===== src/rtl/uart_rx_buffered.sv =====
// uart_rx_buffered: 8N1 serial receiver feeding a small first-word-fall-through
// byte FIFO. The status bits for frame error and overrun stay set until cleared.
module uart_rx_buffered #(
  parameter int CLOCK_SPEED = 2_000_000,
  parameter int BAUD_RATE   = 9600,
  parameter int FIFO_DEPTH  = 4
) (
  input  logic                          clk,
  input  logic                          reset,
  input  logic                          rx_serial_in_data,
  input  logic                          rd_en,
  input  logic                          clr_status,
  output logic [7:0]                    rd_data,
  output logic                          rx_empty,
  output logic [$clog2(FIFO_DEPTH):0]   rx_count,
  output logic [1:0]                    status_reg
);

  localparam int CPB = CLOCK_SPEED / BAUD_RATE;
  localparam int CW  = $clog2(CPB);
  localparam int PW  = $clog2(FIFO_DEPTH);
  localparam logic [CW-1:0] BIT_END  = CW'(CPB - 1);
  localparam logic [CW-1:0] HALF_END = CW'(CPB / 2 - 1);
  localparam logic [PW:0]   FULL_CNT = (PW + 1)'(FIFO_DEPTH);

  typedef enum logic [2:0] {S_IDLE, S_START, S_DATA, S_STOP, S_BREAK} state_t;

  state_t        state, state_n;
  logic [CW-1:0] baud_cnt, cnt_n;
  logic [2:0]    bit_idx, idx_n;
  logic [7:0]    shift_q, shift_n;
  logic          rx_meta, rx_sync;
  logic          push_req, frame_err;

  logic [7:0]    mem [FIFO_DEPTH];
  logic [PW-1:0] wr_ptr, rd_ptr;
  logic [PW:0]   count;
  logic          full, do_push, do_pop, overrun;

  // Two-flop synchroniser; resets to the idle (high) line level.
  always_ff @(posedge clk) begin
    if (reset) begin
      rx_meta <= 1'b1;
      rx_sync <= 1'b1;
    end else begin
      rx_meta <= rx_serial_in_data;
      rx_sync <= rx_meta;
    end
  end

  // Receiver state and bit-timing registers.
  always_ff @(posedge clk) begin
    if (reset) begin
      state    <= S_IDLE;
      baud_cnt <= '0;
      bit_idx  <= '0;
      shift_q  <= '0;
    end else begin
      state    <= state_n;
      baud_cnt <= cnt_n;
      bit_idx  <= idx_n;
      shift_q  <= shift_n;
    end
  end

  // Next-state logic: sample at mid-bit, shift LSB first, judge the stop bit.
  always_comb begin
    state_n   = state;
    cnt_n     = baud_cnt + 1'b1;
    idx_n     = bit_idx;
    shift_n   = shift_q;
    push_req  = 1'b0;
    frame_err = 1'b0;
    case (state)
      S_IDLE: begin
        cnt_n = '0;
        if (!rx_sync) state_n = S_START;
      end
      S_START: begin
        if (baud_cnt == HALF_END) begin
          cnt_n   = '0;
          idx_n   = '0;
          state_n = rx_sync ? S_IDLE : S_DATA;
        end
      end
      S_DATA: begin
        if (baud_cnt == BIT_END) begin
          cnt_n   = '0;
          shift_n = {rx_sync, shift_q[7:1]};
          idx_n   = bit_idx + 3'd1;
          if (bit_idx == 3'd7) state_n = S_STOP;
        end
      end
      S_STOP: begin
        if (baud_cnt == BIT_END) begin
          cnt_n = '0;
          if (rx_sync) begin
            push_req = 1'b1;
            state_n  = S_IDLE;
          end else begin
            frame_err = 1'b1;
            state_n   = S_BREAK;
          end
        end
      end
      S_BREAK: begin
        // A line held low after a bad stop bit must not look like a new start.
        cnt_n = '0;
        if (rx_sync) state_n = S_IDLE;
      end
      default: state_n = S_IDLE;
    endcase
  end

  assign full     = (count == FULL_CNT);
  assign do_pop   = rd_en && (count != '0);
  // A pop in the same cycle frees the slot, so a full FIFO still accepts the byte.
  assign do_push  = push_req && (!full || do_pop);
  assign overrun  = push_req && full && !do_pop;

  // FIFO storage, pointers and occupancy.
  always_ff @(posedge clk) begin
    if (reset) begin
      for (int i = 0; i < FIFO_DEPTH; i++) mem[i] <= '0;
      wr_ptr <= '0;
      rd_ptr <= '0;
      count  <= '0;
    end else begin
      if (do_push) begin
        mem[wr_ptr] <= shift_q;
        wr_ptr      <= wr_ptr + 1'b1;
      end
      if (do_pop) rd_ptr <= rd_ptr + 1'b1;
      case ({do_push, do_pop})
        2'b10:   count <= count + 1'b1;
        2'b01:   count <= count - 1'b1;
        default: count <= count;
      endcase
    end
  end

  // Sticky status; a same-cycle error event wins over the clear.
  always_ff @(posedge clk) begin
    if (reset) status_reg <= 2'b00;
    else       status_reg <= (clr_status ? 2'b00 : status_reg) | {overrun, frame_err};
  end

  assign rd_data  = mem[rd_ptr];
  assign rx_empty = (count == '0);
  assign rx_count = count;

endmodule


===== config.mk =====
export PLATFORM = ihp-sg13g2
export DESIGN_NAME = uart_rx_buffered
export DESIGN_NICKNAME = d
export VERILOG_FILES = /design/src/rtl/uart_rx_buffered.sv
export SDC_FILE = /design/constraint.sdc
export NUM_CORES = 1
export LEC_CHECK = 0
export BUFFER_PORTS_ARGS = -buffer_cell sg13g2_buf_1
export CAP_MARGIN = 25
export CORE_MARGIN = 25
export CORE_UTILIZATION = 50
export CTS_CLUSTER_DIAMETER = 30
export CTS_CLUSTER_SIZE = 6
export DETAILED_ROUTE_END_ITERATION = 16
export GPL_TIMING_DRIVEN = 0
export HOLD_SLACK_MARGIN = 0.03
export PLACE_DENSITY = 0.8
export RECOVER_POWER = 25
export SETUP_SLACK_MARGIN = 0.15
export SLEW_MARGIN = 15
export SYNTH_ARGS = -nofsm -noshare
export SYNTH_HDL_FRONTEND = slang
export SYNTH_SLANG_ARGS = --single-unit
export TNS_END_PERCENT = 30

===== constraint.sdc =====
create_clock -name clk -period 1.5 [get_ports clk]
set_clock_uncertainty 0.1 [all_clocks]
set_input_delay 0.45 -clock clk [delete_from_list [all_inputs] [get_ports clk]]
set_output_delay 0.45 -clock clk [all_outputs]
set_load 0.005 [all_outputs]

# Word-level counts from Yosys, hierarchy flattened

Memory sizes are Yosys's and may differ from the RTL's. A register that Yosys moved wholly into a read port is not among the register bits.
Cells that the tools add are included.

Register bits: 33
Memory bits (writable): 32
Input port bits: 5
Memories: 1

Memories:

| name | words | bits a word | read ports | clocked after memory_dff | wr ports | RTL line | text |
|---|---|---|---|---|---|---|---|
| mem  | 4     | 8           | 1          | 1                        | 4        | 35       | `logic [7:0] mem [FIFO_DEPTH];` |

Add/subtract/negate cells: 6
Equal/unequal tests: 16
Muxes and demuxes: 33
Bitwise gates (word level): 1
Reductions and logical operators: 18

Operators by type and width:

| operator            | number |
|---|---|
| $mux 3              | 9 |
| $mux 8              | 3 |
| $pmux 8 s3          | 1 |
| $pmux 3 s5          | 1 |
| $mux 1              | 12 |
| $ne 2x2->1 const B  | 6 |
| $pmux 3 s2          | 2 |
| $mux 2              | 5 |
| $eq 3x3->1 const B  | 3 |
| $add 8x1->8 const B | 1 |
| $eq 8x7->1 const B  | 1 |
| $eq 8x8->1 const B  | 1 |
| $reduce_or 8->1     | 1 |
| $add 3x1->3 const B | 2 |
| $eq 3x2->1 const B  | 2 |
| $logic_not 3->1     | 2 |
| $reduce_and 6->1    | 1 |
| $add 2x1->2 const B | 2 |
| $logic_and 1x1->1   | 4 |
| $reduce_bool 2->1   | 2 |
| $reduce_or 2->1     | 2 |
| $eq 3x1->1 const B  | 1 |
| $reduce_and 3->1    | 1 |
| $reduce_bool 3->1   | 1 |
| other kinds (7)     | 8 |

# Logic depth before layout (Yosys ltp)

Gate-level depths: netlist of the first run.

Word-level depth: 9
Gate-level depth with buffers: 8
Gate-level depth less buffers: 5

# Worst setup path before layout of the first run

OpenSTA, ideal clock, no wires.

Path kind: reg2reg
From: register baud_cnt[3]
To: memory mem[3][0]
Library setup time: 0.122 ns
Arrival time: 1.232 ns
Data required time: 1.278 ns
Slack: 0.046 ns
Cell stages (with the launch flop): 9
Buffers on the path: 3
Period minus slack after synthesis: 1.454 ns
Cell sequence: dfrbpq_1 -> nand4_1 -> buf_4 -> or3_1 -> buf_2 -> nor3_2 -> and3_1 -> buf_4 -> mux2_1

RTL lines:

| element                | RTL line | text |
|---|---|---|
| start, declared        | 29       | `logic [CW-1:0] baud_cnt, cnt_n;` |
| start signal, assigned | 60       | `baud_cnt <= cnt_n;` |
| end, declared          | 35       |  |

# Worst setup path after layout of the first run

From: register baud_cnt[4]
To: register state[0]

Longest elaborated chain between the ends: 3
Elaborated cells between the ends (all ways): 6

Ends and longest elaborated chain:

| element                                         | RTL line   | text |
|---|---|---|
| $eq 8x8->1 / $eq 8x7->1 (equally long branches) | 87, 95, 80 |  |
| $ne 2x2->1 (no line)                            | -          |  |
| $reduce_and 6->1 (no line) (*)                  | -          |  |
| end signal, assigned                            | 59         | `state <= state_n;` |
| end, declared                                   | 28         | `state_t state, state_n;` |

Mark *: on every way between the ends. The rest lies on a longest branch, timed or not.
A chain may end at the register's enable or synchronous reset.

==> run_results.csv, run 1 <==
group,metric,value,unit
logic_synthesis,synth.cell_area,6270,um2
detailed_routing,wl,11900,um
floorplanning,die_h,162,um
global_routing,grt_pass1_wl,17600,um
sta,fin_ws,-0.0376,ns
logic_synthesis,yosysMostFrequentCell,"dfrbpq_1",
sta,fanout_violations,1,
logic_synthesis,ys_ff_latch,67,
logic_synthesis,syn_inst,331,
worst_hold_path,hold_class,"in -> reg",
global_routing,busiest_layer,"Metal2",
run_status,status,"complete, but fails checks",
clocking,htreeDepth,4,
power,p_per_area,487,nW/um2
floorplanning,dieArea,26200,um2
final_layout,nFillCells,552,
job,cap_viol_max_count,0,
logic_synthesis,synthFlopType,"dfrbpq_1",
floorplanning,ioPinCount,19,
sta,period_needed,1.54,ns
final_layout,nets,482,
place,placed_cell_area,6990,um2
final_layout,multi_input_area,2870,um2
final_layout,largest-register,"mem",
setup_path,crit_fanout,5,
run_status,violations,"max-fanout violations, negative setup slack",
global_routing,overflow,0,
sta,fin_crit_sh,103,%
setup_path,cp-end-kind,"flip-flop",
sta,final_max_slew_viol_count,0,
final_layout,area_growth_syn_to_layout,29.0,%
logic_synthesis,ys_seq_area_share,52.3,%
final_layout,regArea,3300,um2
setup_path,crit_arrival,1.65,ns
final_layout,final_core_util,66.3,%
detailed_routing,post_drt_wl_per_cell,24.5,um
detailed_routing,via_per_inst,5.87,
place,hpwl,7700,um
logic_synthesis,yosysWarnings,1,
clocking,ctsLongestPathBuffers,2,
floorplanning,core_region_area,12200,um2
logic_synthesis,synth_top_area_share,52.3,%
sta,final.setup.tns,-0.110,ns
final_layout,largest_reg_flops,32,
clocking,holdBufCountCts,0,
global_routing,antenna_found_initial,0,
detailed_routing,vias,2864,
setup_path,crit_type,"reg -> reg",
logic_synthesis,synthTopCellsByCount,"dfrbpq_1, nor2b_1, mux2_1, nand2_1, a21oi_1",
final_layout,final_cell_area,8090,um2
global_routing,grt_pass1_vias,2799,
logic_synthesis,yosys-top-cells-area,"dfrbpq_1, mux2_1, nor2b_1",
sta,finalSetupViolations,9,
setup_path,required,1.62,ns
power,finalPower,3.94,mW
sta,timing.fmax,0.650,GHz
setup_path,crit_path_start_kind,"flip-flop",
final_layout,diodes,0,
global_routing,use_metal2,15.2,%
global_routing,grt_util_all_layers,5.88,%
floorplanning,initial_core_util,51.4,%
sta,slew_headroom,90.1,%
power,swShare,16.0,%
power,internal-power,3.31,mW
detailed_routing,drt_iter0_markers,186,
logic_synthesis,syn_avg_cell_area,18.9,um2
clocking,cts_tree,"built",
logic_synthesis,synth_cell_types,31,
clocking,clk_pin_slew,0.03,ns
sta,rsz0062_at_grt,"true",
place,gp_congestion,0.476,
power,comb_power_share,3.5,%
clocking,cts_sinks,67,
power,clockPowerShare,34.3,%
floorplanning,fp.dieW,162,um
global_routing,use_metal4,0.294,%
sta,hold_viol,0,
final_layout,drive_above_1_share,16.4,%
detailed_routing,ant_nets,0,
power,power_switching,0.632,mW
floorplanning,rows,29,
detailed_routing,drc,0,
global_routing,grt_max_degree,17,
global_routing,use_metal3,8.80,%
floorplanning,tap_cells,0,
logic_synthesis,synth_area_leader_cell,"dfrbpq_1",
power,p_leak,311,nW
power,power_frac_seq,62.2,%
power,ir_worst_vdd,7080,uV
sta,worst_slew_pin_slew,0.249,ns
clocking,cts_buffers,17,
clocking,clockRootBuffer,"buf_4",
place,port_buffers,17,
clocking,clock_latency,0.33,ns
final_layout,top_regs,"mem (32), baud_cnt (8), shift_q (8)",
place,place_ws,-0.257,ns
detailed_routing,first_pass_iters,4,
## cells in the final DEF, fill, tap and decap left out, types with 5 or more instances in the layout
cell	count
buf_1	48
nor2_1	12
nand2b_1	5
inv_1	24
nor3_2	6
nor2b_1	44
tiehi	67
mux2_1	34
mux4_1	8
nand2_1	16
dfrbpq_1	58
nor3_1	10
xnor2_1	6
dfrbpq_2	9
o21ai_1	16
nand2_2	8
nand3_1	9
or3_1	5
buf_8	25
buf_2	16
a21oi_1	20
## logic make-up after synthesis
logic type | count (synthesis) | synth area share, %
buf+inv | 29 | 3.62
flops | 67 | 52.3
other cells | 1 | 0.116
mux | 42 | 14.7
compound gates | 46 | 7.11
simple gates | 138 | 20.3
xor+xnor | 8 | 1.85
## power groups by stage
stage | sequential [mW] | clock (mW) | combinational, mW
2_1_floorplan | 2.47 | 0 | 0.0860
5_1_grt | 2.45 | 1.45 | 0.154
6_report | 2.45 | 1.35 | 0.139
3_3_place_gp | 2.47 | 0 | 0.108
3_5_place_dp | 2.47 | 0 | 0.118
4_1_cts | 2.45 | 1.37 | 0.126
## through the flow
stage          instances  hold slack [ns]
6_report             488            0.180
5_1_grt              488            0.163
4_1_cts              477            0.171
3_5_place_dp         426            0.172
3_3_place_gp         414            0.168
2_1_floorplan        397            0.166
## worst max-delay path, cell delays in order, from the launching register on
cell and delay, ns:
dfrbpq_2 0.20, nand2b_1 0.15, buf_2 0.13, or4_1 0.23
a221oi_1 0.26, and2_2 0.20, mux2_1 0.17
## routing by layer
metal | wire length (um) | up-vias
Metal5 | 12 | -
Metal4 | 939 | 2
Metal3 | 4700 | 151
Metal2 | 6280 | 1260
Metal1 | - | 1451
## path summary, 6_finish.rpt
kind                           from       end  slack, ns  cells past startpoint
setup / recovery        baud_cnt[4]  state[0]      -0.04                      6
hold / removal    rx_serial_in_data   rx_meta       0.18                      2
setup reg to reg        baud_cnt[4]  state[0]      -0.04                      6
hold reg to reg             rx_meta   rx_sync       0.18                      1
## repair_timing
action	4_1_cts	5_1_grt
resized for setup	38	35
pin swaps	18	21
endpoints found under the setup margin	62	63
setup buffers	21	11
hold endpoints to repair	0	0
## final cells by class
class,instances,area share (%)
tie cells,67,6.01
flip-flops and latches,67,40.8
inverters,11,0.740
clock inverters,13,0.874
repair buffers,61,8.27
plain buffers,18,3.05
multi-input cells,234,35.5
clock buffers,17,4.84
No activity file was read; power rests on OpenSTA's default activity.
==> run 2: changes to the inputs <==
--- a/config.mk
+++ b/config.mk
@@ -12,7 +12,6 @@
 export CTS_CLUSTER_DIAMETER = 30
 export CTS_CLUSTER_SIZE = 6
 export DETAILED_ROUTE_END_ITERATION = 16
-export GPL_TIMING_DRIVEN = 0
 export HOLD_SLACK_MARGIN = 0.03
 export PLACE_DENSITY = 0.8
 export RECOVER_POWER = 25
==> constraint.sdc (replaced) <==
create_clock -name clk -period 1.5 [get_ports clk]
set_clock_uncertainty 0.1 [all_clocks]
set_input_delay 0.075 -clock clk [delete_from_list [all_inputs] [get_ports clk]]
set_output_delay 0.075 -clock clk [all_outputs]
set_load 0.005 [all_outputs]
==> run_results.csv, run 2 (synthesized netlist as in run 1, its figures left out) <==
group,metric,value,unit
setup_path,crit_fanout,8,
clocking,htreeDepth,4,
global_routing,grt_max_degree,17,
detailed_routing,ant_nets,0,
global_routing,antenna_found_initial,0,
sta,final.setup.tns,0,ns
power,ir_worst_vdd,3520,uV
setup_path,crit_path_start_kind,"flip-flop",
setup_path,required,1.32,ns
sta,period_needed,1.38,ns
floorplanning,die_h,162,um
place,port_buffers,18,
place,hpwl,6960,um
final_layout,largest-register,"mem",
floorplanning,initial_core_util,51.4,%
clocking,cts_buffers,17,
place,gp_congestion,0.476,
run_status,status,"complete, but fails checks",
floorplanning,core_region_area,12200,um2
global_routing,grt_pass1_vias,2759,
clocking,clock_latency,0.34,ns
power,p_per_area,518,nW/um2
final_layout,final_cell_mix,"tiehi, dfrbpq_1, buf_1",
sta,finalSetupViolations,0,
setup_path,path_buf_inv,1,
worst_hold_path,min_path_cells,3,
floorplanning,dieArea,26200,um2
detailed_routing,drc,0,
worst_hold_path,hold_class,"in -> reg",
setup_path,cp-end-kind,"output port",
final_layout,final_common_cell,"tiehi",
final_layout,final_cell_area,7640,um2
detailed_routing,wl,9950,um
job,cap_viol_max_count,0,
detailed_routing,first_pass_iters,4,
final_layout,largest_reg_flops,32,
global_routing,grt_util_all_layers,5.47,%
final_layout,diodes,0,
detailed_routing,vias,2661,
final_layout,drive_above_1_share,7.53,%
setup_path,cpPeakStageDelay,0.45,ns
sta,holdWs,0.0385,ns
detailed_routing,via_per_inst,5.57,
setup_path,crit_arrival,1.20,ns
final_layout,top_regs,"mem (32), baud_cnt (8), shift_q (8)",
clocking,cts_sinks,67,
global_routing,grt_pass1_wl,16400,um
setup_path,worstRegToRegCells,5,
detailed_routing,post_drt_wl_per_cell,20.8,um
sta,fin_crit_sh,91.8,%
clocking,cts_tree,"built",
global_routing,overflow,0,
power,p_leak,325,nW
run_status,violations,"max-fanout violations",
floorplanning,ioPinCount,19,
sta,slew_headroom,82.9,%
floorplanning,rows,29,
setup_path,crit_type,"reg -> out",
detailed_routing,drt_iter0_markers,103,
sta,rsz0062_at_grt,"true",
setup_path,slowest_stage,"dfrbpq_1",
sta,timing.fmax,0.726,GHz
final_layout,nets,470,
sta,worst_slew_pin_slew,0.429,ns
sta,fanout_violations,1,
setup_path,crit_path_cell_trace,"mux4_1, buf_1",
sta,hold_viol,0,
setup_path,critPathTopFamily,"flip-flops",
floorplanning,tap_cells,0,
clocking,clk_pin_slew,0.03,ns
final_layout,area_growth_syn_to_layout,21.8,%
place,placed_cell_area,6950,um2
final_layout,final_core_util,62.6,%
clocking,clockRootBuffer,"buf_4",
sta,final_max_slew_viol_count,0,
setup_path,crit_cells,2,
floorplanning,fp.dieW,162,um
clocking,ctsLongestPathBuffers,2,
run 2: metrics by stage:
step | setup WS [ns] | std cells | power, mW
after global routing | 0.0328 | 478 | 4.09
after global placement | 0.0630 | 426 | 2.58
final | 0.123 | 478 | 3.96
after CTS | 0.140 | 473 | 3.97
after floorplan | 0.0921 | 397 | 2.55
after detailed placement | 0.0196 | 426 | 2.58
run 2: layout make-up:
type	instances	area [um2]
Clock inverter	13	70.8
Tie cell	67	486
Fill cell	601	4570
Sequential cell	67	3290
Multi-Input combinational cell	234	2770
Clock buffer	19	406
Inverter	11	59.9
Timing Repair Buffer	67	557
run 2: routing by layer:
| layer | up-vias | wire length [um] | track usage, % | part of all wire, % |
|---|---|---|---|---|
| Metal3 | 47 | 3880 | 7.72 | 39 |
| Metal2 | 1183 | 5900 | 14.9 | 59 |
| Metal1 | 1431 | - | - | - |
| Metal4 | 0 | 177 | 0.0864 | 1.8 |
| Metal5 | - | 0 | 0 | 0 |
run 2: worst min-delay path: stages:
cell	delay [ns]
buf_1	0.12
buf_1	0.16
a21oi_1	0.06
run 2: final timing paths:
| kind | slack [ns] | endpoint | from |
|---|---|---|---|
| worst max-delay path | 0.12 | rd_data[1] | flip-flop |
| worst min-delay path | 0.04 | shift_q[4] | reset |
| worst min register to register | 0.19 | rx_sync | rx_meta |
| worst max register to register | 0.12 | state[1] | baud_cnt[4] |
run 2: report_power, final:
part,internal (mW),switching [mW]
combinational,0.0503,0.0831
clock,0.844,0.531
sequential,2.43,0.0135
run 2: timing repair:
| action | 4_1_cts | 5_1_grt |
|---|---|---|
| endpoints found under the hold margin | 6 | 0 |
| hold buffers | 3 | 0 |
| endpoints found under the setup margin | 53 | 50 |
| pin swaps | 7 | 7 |
| gates resized for setup | 9 | 5 |
| setup buffers | 12 | 5 |
==> run 3: changes to the inputs <==
--- a/config.mk
+++ b/config.mk
@@ -7,6 +7,7 @@
 export LEC_CHECK = 0
 export BUFFER_PORTS_ARGS = -buffer_cell sg13g2_buf_1
 export CAP_MARGIN = 25
+export CORE_ASPECT_RATIO = 0.8
 export CORE_MARGIN = 25
 export CORE_UTILIZATION = 50
 export CTS_CLUSTER_DIAMETER = 30
==> run_results.csv, run 3 (synthesized netlist as in run 1, its figures left out) <==
group,metric,value,unit
run_status,status,"complete, but fails checks",
run_status,violations,"max-fanout violations",
final_layout,final_common_cell,"tiehi",
sta,final.setup.tns,0,ns
detailed_routing,top_layer,"Metal4",
detailed_routing,metal4_length,316,um
sta,fanout_violations,1,
global_routing,grt_max_degree,17,
sta,timing.fmax,0.712,GHz
final_layout,final_cell_mix,"tiehi, dfrbpq_1, buf_1",
sta,worst_slew_pin_slew,0.278,ns
clocking,clock_latency,0.33,ns
job,cap_viol_max_count,0,
floorplanning,initial_core_util,51.3,%
global_routing,antenna_found_initial,0,
setup_path,crit_arrival,1.50,ns
detailed_routing,post_drt_wl_per_cell,21.3,um
sta,slew_headroom,88.9,%
detailed_routing,wl,10200,um
setup_path,crit_type,"reg -> reg",
final_layout,largest_reg_flops,32,
sta,hold_viol,0,
final_layout,area_growth_syn_to_layout,22.8,%
power,p_leak,325,nW
place,placed_cell_area,6990,um2
setup_path,crit_path_cell_trace,"inv_1, nor3_1, a22oi_1, or4_1, a221oi_1",
floorplanning,fp.dieW,175,um
clocking,clk_pin_slew,0.03,ns
global_routing,grt_pass1_vias,2779,
clocking,cts_sinks,67,
power,ir_worst_vdd,9750,uV
global_routing,grt_util_all_layers,5.64,%
global_routing,overflow,0,
power,comb_power_share,3.3,%
sta,final_max_slew_viol_count,0,
clocking,cts_tree,"built",
power,power_switching,0.607,mW
sta,finalSetupViolations,0,
clocking,htreeDepth,4,
detailed_routing,metal2Wirelength,5440,um
place,place_ws,0.0304,ns
floorplanning,dieArea,26300,um2
power,internal-power,3.31,mW
sta,fin_ws,0.0946,ns
floorplanning,tap_cells,0,
place,gp_congestion,0.468,
setup_path,required,1.59,ns
detailed_routing,vias,2657,
setup_path,cpPeakStageDelay,0.27,ns
final_layout,nets,472,
power,clockPowerShare,34.2,%
power,p_per_area,509,nW/um2
detailed_routing,dr_wl_metal3,4430,um
clocking,ctsLongestPathBuffers,2,
detailed_routing,first_pass_iters,4,
detailed_routing,ant_nets,0,
power,power_frac_seq,62.5,%
final_layout,final_cell_area,7700,um2
final_layout,diodes,0,
floorplanning,ioPinCount,19,
global_routing,grt_pass1_wl,17000,um
setup_path,slowest_stage,"dfrbpq_1",
setup_path,ff2ff_setup_slack,0.09,ns
clocking,clockRootBuffer,"buf_4",
sta,rsz0062_at_grt,"true",
final_layout,largest-register,"mem",
sta,period_needed,1.41,ns
floorplanning,die_h,150,um
clocking,cts_buffers,17,
detailed_routing,via_per_inst,5.56,
place,hpwl,7360,um
setup_path,cp-end-kind,"flip-flop",
floorplanning,rows,26,
sta,fin_crit_sh,93.7,%
final_layout,top_regs,"mem (32), baud_cnt (8), shift_q (8)",
floorplanning,core_region_area,12200,um2
final_layout,nFillCells,598,
power,swShare,15.5,%
detailed_routing,drc,0,
detailed_routing,drt_iter0_markers,227,
setup_path,crit_fanout,8,
setup_path,crit_path_start_kind,"flip-flop",
worst_hold_path,hold_class,"reg -> reg",
place,port_buffers,18,
final_layout,drive_above_1_share,9.21,%
## run 3: routing by layer
metal	global-route usage (%)	vias up
Metal4	0	0
Metal2	14.9	1171
Metal5	0	-
Metal1	-	1427
Metal3	8.54	59
## run 3: power by group through the flow
stage	Sequential, mW	Combinational (mW)	Clock (mW)
final	2.45	0.130	1.34
after global routing	2.45	0.149	1.46
after CTS	2.45	0.124	1.37
after detailed placement	2.47	0.111	0
after global placement	2.47	0.109	0
after floorplan	2.47	0.0860	0
## run 3: through the flow
step / instances / util, % / power [mW] / hold slack (ns)
floorplan: 397 / - / 2.55 / 0.0802
global placement: 430 / 57.2 / 2.58 / 0.139
detailed placement: 430 / 57.2 / 2.58 / 0.141
CTS: 476 / 62.8 / 3.94 / 0.188
global route: 478 / 63.1 / 4.05 / 0.207
finish: 478 / 63.1 / 3.92 / 0.188
## run 3: layout make-up
class,instances,area [um2],area share (%)
tie,67,486,6.31
timing repair buffer,69,617,8.01
sequential,67,3290,42.7
clock buffer,17,392,5.09
inverter,11,59.9,0.777
clock inverter,13,70.8,0.919
multi-input combinational,234,2790,36.2
## run 3: path summary, 6_finish.rpt
| check | from | end | depth (start not counted) |
|---|---|---|---|
| worst max register to register | state[0] | bit_idx[2] | 5 |
| worst min register to register | baud_cnt[0] | baud_cnt[0] | 1 |
| worst max-delay path | state[0] | bit_idx[2] | 5 |
| worst min-delay path | baud_cnt[0] | baud_cnt[0] | 1 |
## run 3: worst max-delay path, delay by kind of cell, from the launching register on
family          cells  cell delay, ns
simple gates        2            0.46
flops               1            0.27
compound gates      2            0.29
buf+inv             1            0.15
## run 3: repair_timing
| action | 4_1_cts | 5_1_grt |
|---|---|---|
| endpoints found under the hold margin | 10 | 0 |
| setup buffers | 11 | 2 |
| hold buffers | 5 | 0 |
| setup endpoints to repair | 47 | 49 |
| pin swaps | 7 | 2 |
| gates resized for setup | 15 | 6 |
